<file path="src/rtl/prog_fetch.sv">
`default_nettype none
// ============================================================================
// Module   : prog_fetch
// Purpose  : Fetch unit. Owns the program counter that addresses the
//            instruction ROM, sequences IDLE -> RUN -> DONE under the Start
//            handshake, follows taken branches from the decoder and counts
//            RUN cycles (saturating) for performance reporting.
// Ports    : Clk        - clock, rising edge
//            Reset      - asynchronous active-low reset
//            Start      - launch (pulse high then low) / abort while running
//            BranchEn   - decoder: current instruction is a branch
//            CondFlag   - ALU flag: branch condition true
//            Ack        - decoder: current instruction is halt
//            TargetAddr - branch target, valid when BranchEn=1
//            ProgCtr    - instruction ROM address (registered)
//            Running    - high while in RUN (registered)
//            Done       - high while in DONE (registered)
//            CycleCnt   - RUN cycles of the current/last run
// Revision : 1.0 - initial release
// ============================================================================
module prog_fetch #(
    parameter int unsigned PC_W     = 10,
    parameter int unsigned START_PC = 0,
    parameter int unsigned CNT_W    = 16
) (
    input  logic             Clk,
    input  logic             Reset,
    input  logic             Start,
    input  logic             BranchEn,
    input  logic             CondFlag,
    input  logic             Ack,
    input  logic [PC_W-1:0]  TargetAddr,
    output logic [PC_W-1:0]  ProgCtr,
    output logic             Running,
    output logic             Done,
    output logic [CNT_W-1:0] CycleCnt
);

    localparam logic [PC_W-1:0]  C_START_ADDR = PC_W'(START_PC);
    localparam logic [CNT_W-1:0] C_CNT_MAX    = '1;

    typedef enum logic [1:0] {
        IDLE = 2'd0,
        RUN  = 2'd1,
        DONE = 2'd2
    } state_t;

    state_t           state,   state_nxt;
    logic             armed,   armed_nxt;
    logic [PC_W-1:0]  pc,      pc_nxt;
    logic [CNT_W-1:0] cnt,     cnt_nxt;
    logic [CNT_W-1:0] cnt_inc;
    logic             running, done;

    // Counter stops at all-ones instead of wrapping.
    assign cnt_inc = (cnt == C_CNT_MAX) ? cnt : cnt + 1'b1;

    always_ff @(posedge Clk or negedge Reset) begin
        if (!Reset) begin
            state   <= IDLE;
            armed   <= 1'b0;
            pc      <= C_START_ADDR;
            cnt     <= '0;
            running <= 1'b0;
            done    <= 1'b0;
        end else begin
            state   <= state_nxt;
            armed   <= armed_nxt;
            pc      <= pc_nxt;
            cnt     <= cnt_nxt;
            // Status flags are registered from the next state so they
            // line up exactly with the state register.
            running <= (state_nxt == RUN);
            done    <= (state_nxt == DONE);
        end
    end

    always_comb begin
        state_nxt = state;
        armed_nxt = armed;
        pc_nxt    = pc;
        cnt_nxt   = cnt;
        case (state)
            IDLE: begin
                pc_nxt = C_START_ADDR;
                if (Start) begin
                    armed_nxt = 1'b1;
                end else if (armed) begin
                    // Falling side of the Start handshake launches the run.
                    state_nxt = RUN;
                    armed_nxt = 1'b0;
                    cnt_nxt   = '0;
                end
            end
            RUN: begin
                if (Start) begin
                    // Abort: back to IDLE already armed, counter keeps value.
                    state_nxt = IDLE;
                    armed_nxt = 1'b1;
                    pc_nxt    = C_START_ADDR;
                end else if (Ack) begin
                    // Halt wins over branch; PC stays on the halt instruction.
                    state_nxt = DONE;
                    cnt_nxt   = cnt_inc;
                end else if (BranchEn && CondFlag) begin
                    pc_nxt  = TargetAddr;
                    cnt_nxt = cnt_inc;
                end else begin
                    pc_nxt  = pc + 1'b1;
                    cnt_nxt = cnt_inc;
                end
            end
            DONE: begin
                if (Start) begin
                    state_nxt = IDLE;
                    armed_nxt = 1'b1;
                    pc_nxt    = C_START_ADDR;
                end
            end
            default: begin
                state_nxt = IDLE;
                armed_nxt = 1'b0;
                pc_nxt    = C_START_ADDR;
            end
        endcase
    end

    assign ProgCtr  = pc;
    assign CycleCnt = cnt;
    assign Running  = running;
    assign Done     = done;

endmodule
`default_nettype wire

</file>
<file path="config.mk">
export PLATFORM = asap7
export DESIGN_NAME = prog_fetch
export DESIGN_NICKNAME = d
export VERILOG_FILES = /design/src/rtl/prog_fetch.sv
export SDC_FILE = /design/constraint.sdc
export NUM_CORES = 1
export LEC_CHECK = 0
export ABC_AREA = 1
export BUFFER_PORTS_ARGS = -buffer_cell BUFx3_ASAP7_75t_R
export CELL_PAD_IN_SITES_DETAIL_PLACEMENT = 1
export CELL_PAD_IN_SITES_GLOBAL_PLACEMENT = 2
export CORE_UTILIZATION = 39
export CORNER = WC
export DETAILED_ROUTE_END_ITERATION = 12
export PLACE_DENSITY = 0.85
export SETUP_SLACK_MARGIN = 5.0
export SYNTH_ARGS = -nofsm -noshare
export SYNTH_HDL_FRONTEND = slang
export SYNTH_SLANG_ARGS = --single-unit
</file>
<file path="constraint.sdc">
# times in ps, capacitances in fF
create_clock -name Clk -period 560 [get_ports Clk]
set_input_delay 28 -clock Clk [delete_from_list [all_inputs] [get_ports Clk]]
set_output_delay 28 -clock Clk [all_outputs]
set_load 1 [all_outputs]
</file>
==> impl_metrics.csv, run 1 <==
group,metric,value,unit
drt,wl_m3,331,um
synthesis,yosys.area_share.simple,29.1,%
placement,place.port_buffers,43,
cells_and_area,diodes,0,
clocking,clk_latency,76,ps
grt,grt_max_degree,30,
worst_setup_path,cp.arrival,525,ps
timing,worst_slew_margin_rel,32.7,%
drt,via_per_inst,5.79,
worst_setup_path,crit_required,603,ps
worst_setup_path,reg2reg_from,"CycleCnt[0]$_DFFE_PN0P_",
timing,drv_slew,0,
synthesis,synth_seq_cells,29,
drt,drc,0,
timing,min_period,482,ps
synthesis,synth-xor-area-share,1.00,%
drt,drtIter0Drc,16,
synthesis,seq_area_frac_synth,34.3,%
worst_hold_path,hold_start,"CondFlag",
die,io_pins,44,
synthesis,ys_warn_count,1,
cells_and_area,final_cell_mix,"INVx1, BUFx3, NAND2x1",
die,initial_utilization,39.9,%
run_status,status,"finished clean",
worst_hold_path,hold-path-endpoint,"ProgCtr[0]$_DFFE_PN0P_",
clocking,h-tree-depth,2,
synthesis,synth-async-reset-ratio,100,%
synthesis,synthAdderAreaFrac,0,%
timing,setup_violations,0,
die,dieHeight,11.1,um
synthesis,syn-cell-area,32.1,um2
worst_setup_path,cp-start-kind,"register",
worst_setup_path,worst-setup-path-type,"register to register",
timing,post-route-period-util,86.0,%
die,die_w,11.1,um
worst_setup_path,r2r-end,"CycleCnt[15]$_DFFE_PN0P_",
timing,worstMarginPinSlew,215,ps
cells_and_area,area_growth,24.9,%
grt,grt_pass1_wl,1100,um
die,coreArea,80.4,um2
drt,wire_per_inst,1.59,um
drt,detail-route-antenna-nets,0,
synthesis,synth.avg_cell_area,0.124,um2
clocking,numCtsBuffers,5,
power_and_ir_drop,powerDensity,3590,mW/mm2
worst_setup_path,path_buf_inv,1,
worst_setup_path,max_stage_delay,128,ps
worst_hold_path,hp-class,"primary input to register",
timing,clock_skew,6.64,ps
grt,gr-total-overflow,0,
cells_and_area,fillerInstances,631,
synthesis,synth.distinct_cells,24,
timing,fmax,2080,MHz
flow_run,max_cap_viol_count,0,
drt,via_count,2368,
clocking,clock_path_buffers,2,
placement,pre_cts_ws,84.8,ps
worst_hold_path,holdPathStages,5,
synthesis,synth_compound_area_share,25.4,%
die,num_rows,33,
cells_and_area,final_common_cell,"INVx1",
grt,grt_pass1_vias,2337,
timing,hold_viol,0,
drt,drt_wl_total,650,um
worst_setup_path,cp_slowest_cell,"DFFASRHQNx1",
timing,setup_tns,0,ps
placement,routabilityCongestion,0.562,
worst_setup_path,cp-end-kind,"register",
worst_setup_path,rr_worst_depth,7,
clocking,cts_root_buf,"BUFx2",
die,fp.dieArea,122,um2
power_and_ir_drop,power.total,0.144,mW
clocking,clk_pin_slew_worst_paths,47,ps
clocking,clock_sinks,29,
timing,rsz0062_at_grt,"no",
worst_setup_path,cp_max_fo,7,
synthesis,synth_comb_area_leader,"simple AND/OR/NAND/NOR gates",
grt,globalRouteTotalUtil,7.04,%
synthesis,synthCells,258,
drt,drtPass1Iterations,2,
power_and_ir_drop,ir_drop,0.960,mV
worst_setup_path,critPathTopFamily,"simple AND/OR/NAND/NOR gates",
drt,wl_m4,41,um
cells_and_area,final_util,49.8,%
cells_and_area,drive_above_1_share,28.3,%
drt,wl_m2,252,um
clocking,tritoncts,"done",
worst_setup_path,crit_chain,"NOR2x2 -> NAND2x2 -> NOR2x2 -> AOI21x1 -> BUFx2 -> OAI21x1 -> AOI21x1",
timing,setup_slack,78.3,ps
cells_and_area,nets,358,
synthesis,synthFlopType,"DFFASRHQNx1",
placement,place_hpwl,505,um
power_and_ir_drop,p_leak,467,nW
worst_setup_path,r2r_slack,78,ps
==> routing by layer <==
metal	track usage (%)	vias to the layer above	part of all wire, %
M1	-	943	-
M2	14.7	1305	39
M3	14.6	91	51
M4	2.66	29	6.3
M5	2.42	0	3.7
M6	0	0	0
M7	0	-	0
==> worst max-delay path by stage <==
| stage | startpoint | depth (start not counted) | to |
|---|---|---|---|
| after global placement | CycleCnt[0]$_DFFE_PN0P_ | 7 | CycleCnt[15]$_DFFE_PN0P_ |
| after floorplan | CycleCnt[0]$_DFFE_PN0P_ | 7 | CycleCnt[9]$_DFFE_PN0P_ |
| after detailed placement | CycleCnt[0]$_DFFE_PN0P_ | 7 | CycleCnt[15]$_DFFE_PN0P_ |
| after global routing | CycleCnt[0]$_DFFE_PN0P_ | 7 | CycleCnt[15]$_DFFE_PN0P_ |
| after CTS | CycleCnt[0]$_DFFE_PN0P_ | 7 | CycleCnt[15]$_DFFE_PN0P_ |
| final | CycleCnt[0]$_DFFE_PN0P_ | 7 | CycleCnt[15]$_DFFE_PN0P_ |
==> state kept, by name, summed over array words and instances (netlist names) <==
register,cells
CycleCnt,16
Done,1
armed,1
ProgCtr,10
state,1
==> worst reg2reg max path: stages, from the launching register on <==
cell,delay [ps]
DFFASRHQNx1,128
NOR2x2,48
NAND2x2,45
NOR2x2,44
AOI21x1,63
BUFx2,74
OAI21x1,26
AOI21x1,21
==> area by class of cell <==
| class | instances | area (um2) | area share, % |
|---|---|---|---|
| Multi-Input combinational cell | 168 | 17.8 | 44.5 |
| Sequential cell | 29 | 11.0 | 27.5 |
| Timing Repair Buffer | 57 | 4.78 | 11.9 |
| Inverter | 52 | 2.42 | 6.05 |
| Tap cell | 66 | 1.92 | 4.81 |
| Tie cell | 29 | 1.27 | 3.17 |
| Clock buffer | 8 | 0.846 | 2.11 |
==> kinds of logic after synthesis <==
group	after synthesis
AO/OA/AOI/OAI	72
buffers and inverters	60
XOR/XNOR	2
AND/OR/NAND/NOR	94
flip-flops	29
other	1
==> synth_stat cells (2+ instances only) <==
cell	n	area share, %
NAND2x2	5	2.3
OAI22x1	6	2.7
BUFx6f	3	1.4
AND3x1	7	1.9
BUFx2	5	1.1
OAI21x1	30	11
INVx2	4	0.73
AND2x2	5	1.4
NOR2x1	26	7.1
XOR2x2	2	1.0
INVx1	46	6.3
DFFASRHQNx1	29	34
AOI21x1	18	6.5
AO21x1	12	3.3
NAND2x1	38	10
INVx4	2	0.55
OA21x2	5	1.6
NOR2x2	6	2.7
NAND3x1	4	2.0
==> power breakdown <==
part / total [mW] / internal (mW) / leakage (nW) / switching [mW]
clock network: 0.0380 / 0.0201 / 14.1 / 0.0178
logic: 0.0606 / 0.0237 / 398 / 0.0366
registers: 0.0450 / 0.0373 / 54.7 / 0.00773
==> timing repair <==
action	4_1_cts	5_1_grt
endpoints found under the setup margin	0	0
setup buffers	0	0
endpoints found under the hold margin	39	0
gates resized for setup	0	0
hold buffers	12	0
==> through the flow <==
step	std cells	hold WS, ps	cell area (um2)
after detailed placement	389	57.1	38.3
after global placement	389	56.0	38.3
after CTS	409	8.81	40.0
after floorplan	286	-0.248	33.3
final	409	10.4	40.0
after global routing	409	8.06	40.0
(Power assumes the default switching activity.)
==> run 2: changes to the inputs <==
RECOVER_POWER = 25   (was default)
==> run 2 against run 1 <==
  * Wire length is the same
  * Die area is the same
  * Maximum frequency is the same
  * Critical path depth is the same
  * Register-to-register slack is essentially flat
  * Combinational power is essentially flat
  * Final cell count is the same
  * Non-clock buffer count is the same
  * Worst hold slack is the same
  * Largest cell class unchanged
==> impl_metrics.csv, run 2 (same netlist as run 1, synthesis figures left out) <==
group,metric,value,unit
die,die_w,11.1,um
timing,setup_slack,78.3,ps
drt,drtIter0Drc,16,
grt,grt_pass1_wl,1100,um
power_and_ir_drop,p_leak,466,nW
cells_and_area,drive_above_1_share,28.3,%
die,io_pins,44,
worst_setup_path,cp-end-kind,"register",
clocking,cts_root_buf,"BUFx2",
power_and_ir_drop,power.total,0.144,mW
clocking,clk_pin_slew_worst_paths,47,ps
timing,clock_skew,6.64,ps
worst_setup_path,r2r_slack,78,ps
grt,grt_max_degree,30,
worst_setup_path,crit_start,"CycleCnt[0]$_DFFE_PN0P_",
worst_setup_path,cp-start-kind,"register",
drt,via_per_inst,5.79,
clocking,postCtsHoldBufs,12,
die,coreArea,80.4,um2
worst_setup_path,reg2reg_from,"CycleCnt[0]$_DFFE_PN0P_",
grt,grt_pass1_vias,2337,
timing,setup_violations,0,
drt,drc,0,
cells_and_area,nets,358,
drt,wire_per_inst,1.59,um
die,initial_utilization,39.9,%
timing,drv_slew,0,
cells_and_area,largest_reg_flops,16,
timing,min_period,482,ps
timing,post-route-period-util,86.0,%
power_and_ir_drop,powerDensity,3590,mW/mm2
placement,place_area,38.3,um2
worst_setup_path,cp_max_fo,7,
cells_and_area,final_area,40.0,um2
flow_run,max_cap_viol_count,0,
clocking,tritoncts,"done",
worst_setup_path,cp.arrival,525,ps
die,dieHeight,11.1,um
drt,via_count,2368,
clocking,clock_path_buffers,2,
placement,place_hpwl,505,um
cells_and_area,area_growth,24.8,%
clocking,postCtsResizedCells,0,
timing,rsz0062_at_grt,"no",
placement,dpl.cell_count,389,
clocking,clock_sinks,29,
placement,routabilityCongestion,0.562,
worst_setup_path,critPathTopFamily,"simple AND/OR/NAND/NOR gates",
run_status,status,"finished clean",
cells_and_area,diodes,0,
timing,worst_slew_margin_rel,32.7,%
worst_setup_path,crit_chain,"NOR2x2 -> NAND2x2 -> NOR2x2 -> AOI21x1 -> BUFx2 -> OAI21x1 -> AOI21x1",
power_and_ir_drop,ir_drop,0.960,mV
worst_setup_path,max_stage_delay,128,ps
clocking,cts_setup_buffers,0,
timing,setup_tns,0,ps
drt,detail-route-antenna-nets,0,
grt,gr-total-overflow,0,
cells_and_area,fillerInstances,632,
worst_hold_path,hold_start,"CondFlag",
die,fp.dieArea,122,um2
grt,globalRouteTotalUtil,7.04,%
worst_setup_path,path_buf_inv,1,
placement,place.port_buffers,43,
drt,drt_wl_total,650,um
worst_setup_path,cp_slowest_cell,"DFFASRHQNx1",
drt,drtPass1Iterations,2,
clocking,numCtsBuffers,5,
cells_and_area,final_common_cell,"INVx1",
cells_and_area,final_cell_mix,"INVx1, BUFx3, NAND2x1",
placement,pre_cts_ws,84.8,ps
timing,hold_viol,0,
timing,worstMarginPinSlew,215,ps
clocking,h-tree-depth,2,
timing,fmax,2080,MHz
worst_setup_path,crit_required,603,ps
die,num_rows,33,
worst_setup_path,worst-setup-path-type,"register to register",
worst_hold_path,hp-class,"primary input to register",
clocking,clk_latency,76,ps
cells_and_area,stdcell_count,409,
run 2: cell types whose count changed in the layout (fill, tap and decap cells not counted):
| cell | previous run | this run |
|---|---|---|
| BUFx2 | 20 | 21 |
| BUFx3 | 43 | 42 |
run 2: worst paths after layout:
kind | cells past startpoint | endpoint
min | 5 | ProgCtr[0]$_DFFE_PN0P_
max in group asynchronous | 3 | CycleCnt[8]$_DFFE_PN0P_
min reg2reg | 1 | CycleCnt[2]$_DFFE_PN0P_
max reg2reg | 7 | CycleCnt[15]$_DFFE_PN0P_
max | 7 | CycleCnt[15]$_DFFE_PN0P_
min in group asynchronous | 3 | ProgCtr[7]$_DFFE_PN0P_
run 2: routing by layer:
metal  routed length (um)  GRT usage (%)  vias up
M1                      -              -      943
M2                    252           14.7     1305
M3                    331           14.6       91
M4                     41           2.66       29
M5                     24           2.42        0
M6                      0              0        0
M7                      0              0        -
run 2: stage by stage:
stage               hold slack [ps]  utilization [%]
global placement               56.0             47.7
finish                         10.4             49.8
detailed placement             57.1             47.7
floorplan                    -0.248                -
global route                   8.06             49.8
CTS                            8.81             49.8
run 2: power breakdown:
group	total [mW]	internal [mW]	switching, mW
sequential	0.0450	0.0373	0.00773
combinational	0.0606	0.0236	0.0366
clock	0.0380	0.0201	0.0178
run 2: layout make-up:
cell class                 count  area, um2  area share [%]
timing repair buffer          57       4.77            11.9
clock buffer                   8      0.846            2.11
inverter                      52       2.42            6.05
tap                           66       1.92            4.81
multi-input combinational    168       17.8            44.5
sequential                    29       11.0            27.5
tie                           29       1.27            3.17
run 2: tightest hold or removal path: cells and delay by family:
family | cells | cell delay, ps
buffers and inverters | 1 | 18
AOI/OAI and AO/OA | 2 | 36
and+or+nand+nor | 2 | 36
==> run 3: changes to the inputs <==
REMOVE_ABC_BUFFERS = 1   (was default)
==> run 3 against run 2 <==
  * Clock skew decreased by 0.61 ps
  * Wire length increased by 1.2%
  * Design area fell by 0.36%
  * Largest cell class unchanged
  * Via count fell by 1.3%
  * Combinational power is essentially flat
  * Global-route usage down 0.17 points
  * First-iteration DRC count increased by 140%
  * Total power decreased by 5.5%
  * Count of clock-buffer cells in the layout fell by 1
  * Largest power group unchanged
==> impl_metrics.csv, run 3 (same netlist as run 1, synthesis figures left out) <==
group,metric,value,unit
clocking,clk_pin_slew_worst_paths,45,ps
cells_and_area,layout.area.seq,11.0,um2
timing,hold_viol,0,
grt,grt_pass1_vias,2352,
clocking,h-tree-depth,2,
drt,detail-route-antenna-nets,0,
placement,routabilityCongestion,0.545,
drt,wl_m3,345,um
worst_setup_path,cp-start-kind,"register",
cells_and_area,largest_reg_flops,16,
clocking,numCtsBuffers,5,
cells_and_area,final_common_cell,"INVx1",
clocking,postCtsResizedCells,0,
worst_setup_path,cp_max_fo,7,
drt,drt_wl_total,658,um
drt,drc,0,
grt,grt_max_degree,30,
grt,gr-total-overflow,0,
drt,wire_per_inst,1.61,um
timing,setup_tns,0,ps
worst_setup_path,cp.arrival,515,ps
die,die_w,11.1,um
drt,via_count,2337,
drt,drtIter0Drc,38,
clocking,clock_sinks,29,
timing,min_period,467,ps
cells_and_area,drive_above_1_share,28.3,%
worst_hold_path,hp-class,"primary input to register",
cells_and_area,area_growth,24.4,%
power_and_ir_drop,p_leak,463,nW
worst_setup_path,crit_chain,"NOR2x1 -> NAND2x2 -> NOR2x2 -> AOI21x1 -> BUFx3 -> NAND2x1 -> NAND2x1 -> NOR2x1",
die,fp.dieArea,122,um2
timing,rsz0062_at_grt,"no",
die,dieHeight,11.1,um
power_and_ir_drop,powerDensity,3400,mW/mm2
clocking,clock_path_buffers,2,
grt,globalRouteTotalUtil,6.87,%
worst_setup_path,cp_slowest_cell,"DFFASRHQNx1",
cells_and_area,final_util,49.6,%
worst_setup_path,cp-end-kind,"register",
cells_and_area,stdcell_count,409,
timing,fmax,2140,MHz
drt,wl_m4,40,um
worst_setup_path,max_stage_delay,132,ps
timing,clock_skew,6.02,ps
power_and_ir_drop,ir_drop,0.935,mV
placement,place_area,38.4,um2
grt,grt_pass1_wl,1090,um
die,num_rows,33,
cells_and_area,diodes,0,
cells_and_area,final_area,39.9,um2
timing,worst_slew_margin_rel,31.0,%
timing,timing.hold.ws,13.7,ps
flow_run,max_cap_viol_count,0,
placement,place.port_buffers,43,
die,io_pins,44,
cells_and_area,nets,359,
placement,dpl.cell_count,390,
timing,drv_slew,0,
die,coreArea,80.4,um2
timing,setup_violations,0,
timing,post-route-period-util,83.4,%
clocking,tritoncts,"done",
worst_setup_path,path_buf_inv,1,
clocking,cts_root_buf,"BUFx2",
cells_and_area,final_cell_mix,"INVx1, BUFx3, NAND2x1",
drt,via_per_inst,5.71,
clocking,clk_latency,74,ps
die,initial_utilization,39.9,%
worst_setup_path,crit_required,609,ps
run_status,status,"finished clean",
drt,wl_m2,252,um
drt,drtPass1Iterations,3,
worst_setup_path,worst-setup-path-type,"register to register",
worst_setup_path,critPathTopFamily,"simple AND/OR/NAND/NOR gates",
placement,place_hpwl,512,um
cells_and_area,fillerInstances,604,
cells_and_area,multi_input_area,17.8,um2
timing,worstMarginPinSlew,221,ps
run 3: changes by cell type in the layout (fill, tap and decap cells not counted):
cell,delta
BUFx8,+1
BUFx10,-2
BUFx3,+1
run 3: final timing paths:
kind / end / start / slack (ps) / depth (start not counted)
max in group asynchronous: armed$_DFFE_PN0P_ / Reset / 480 / 3
min: ProgCtr[0]$_DFFE_PN0P_ / CondFlag / 14 / 5
min in group asynchronous: CycleCnt[15]$_DFFE_PN0P_ / Reset / 31 / 3
max: CycleCnt[13]$_DFFE_PN0P_ / CycleCnt[3]$_DFFE_PN0P_ / 93 / 8
min reg2reg: CycleCnt[2]$_DFFE_PN0P_ / CycleCnt[2]$_DFFE_PN0P_ / 91 / 1
max reg2reg: CycleCnt[13]$_DFFE_PN0P_ / CycleCnt[3]$_DFFE_PN0P_ / 93 / 8
run 3: metal layers:
metal / share of wire [%] / vias up / track usage, %
M1: - / 944 / -
M2: 38 / 1284 / 14.3
M3: 52 / 82 / 14.8
M4: 6.1 / 27 / 2.50
M5: 3.0 / 0 / 1.77
M6: 0 / 0 / 0
M7: 0 / - / 0
run 3: power breakdown:
part / switching, mW / total [mW] / internal (mW)
Combinational: 0.0364 / 0.0605 / 0.0237
Clock: 0.0169 / 0.0301 / 0.0132
Sequential: 0.00773 / 0.0451 / 0.0373
run 3: metrics by stage:
stage                     power (mW)  worst slack [ps]
final                          0.136              93.1
after global routing           0.142              75.5
after CTS                      0.137              90.3
after detailed placement       0.107              97.5
after global placement         0.106               109
after floorplan               0.0893               105
run 3: area by class of cell:
type                       count  area share, %
clock buffer                   7           1.54
inverter                      52           6.07
multi-input combinational    168           44.6
sequential                    29           27.6
tap                           66           4.83
tie                           29           3.18
timing repair buffer          58           12.2
run 3: worst reg2reg max path, stage delays in order (launching register included):
cell and delay (ps):
DFFASRHQNx1 132, NOR2x1 49, NAND2x2 36, NOR2x2 43, AOI21x1 57, BUFx3 60
NAND2x1 29, NAND2x1 18, NOR2x1 18
run 3: timing repair:
item	CTS	global route
setup buffers	0	0
endpoints found under the hold margin	39	0
setup endpoints to repair	0	0
hold buffers	12	0
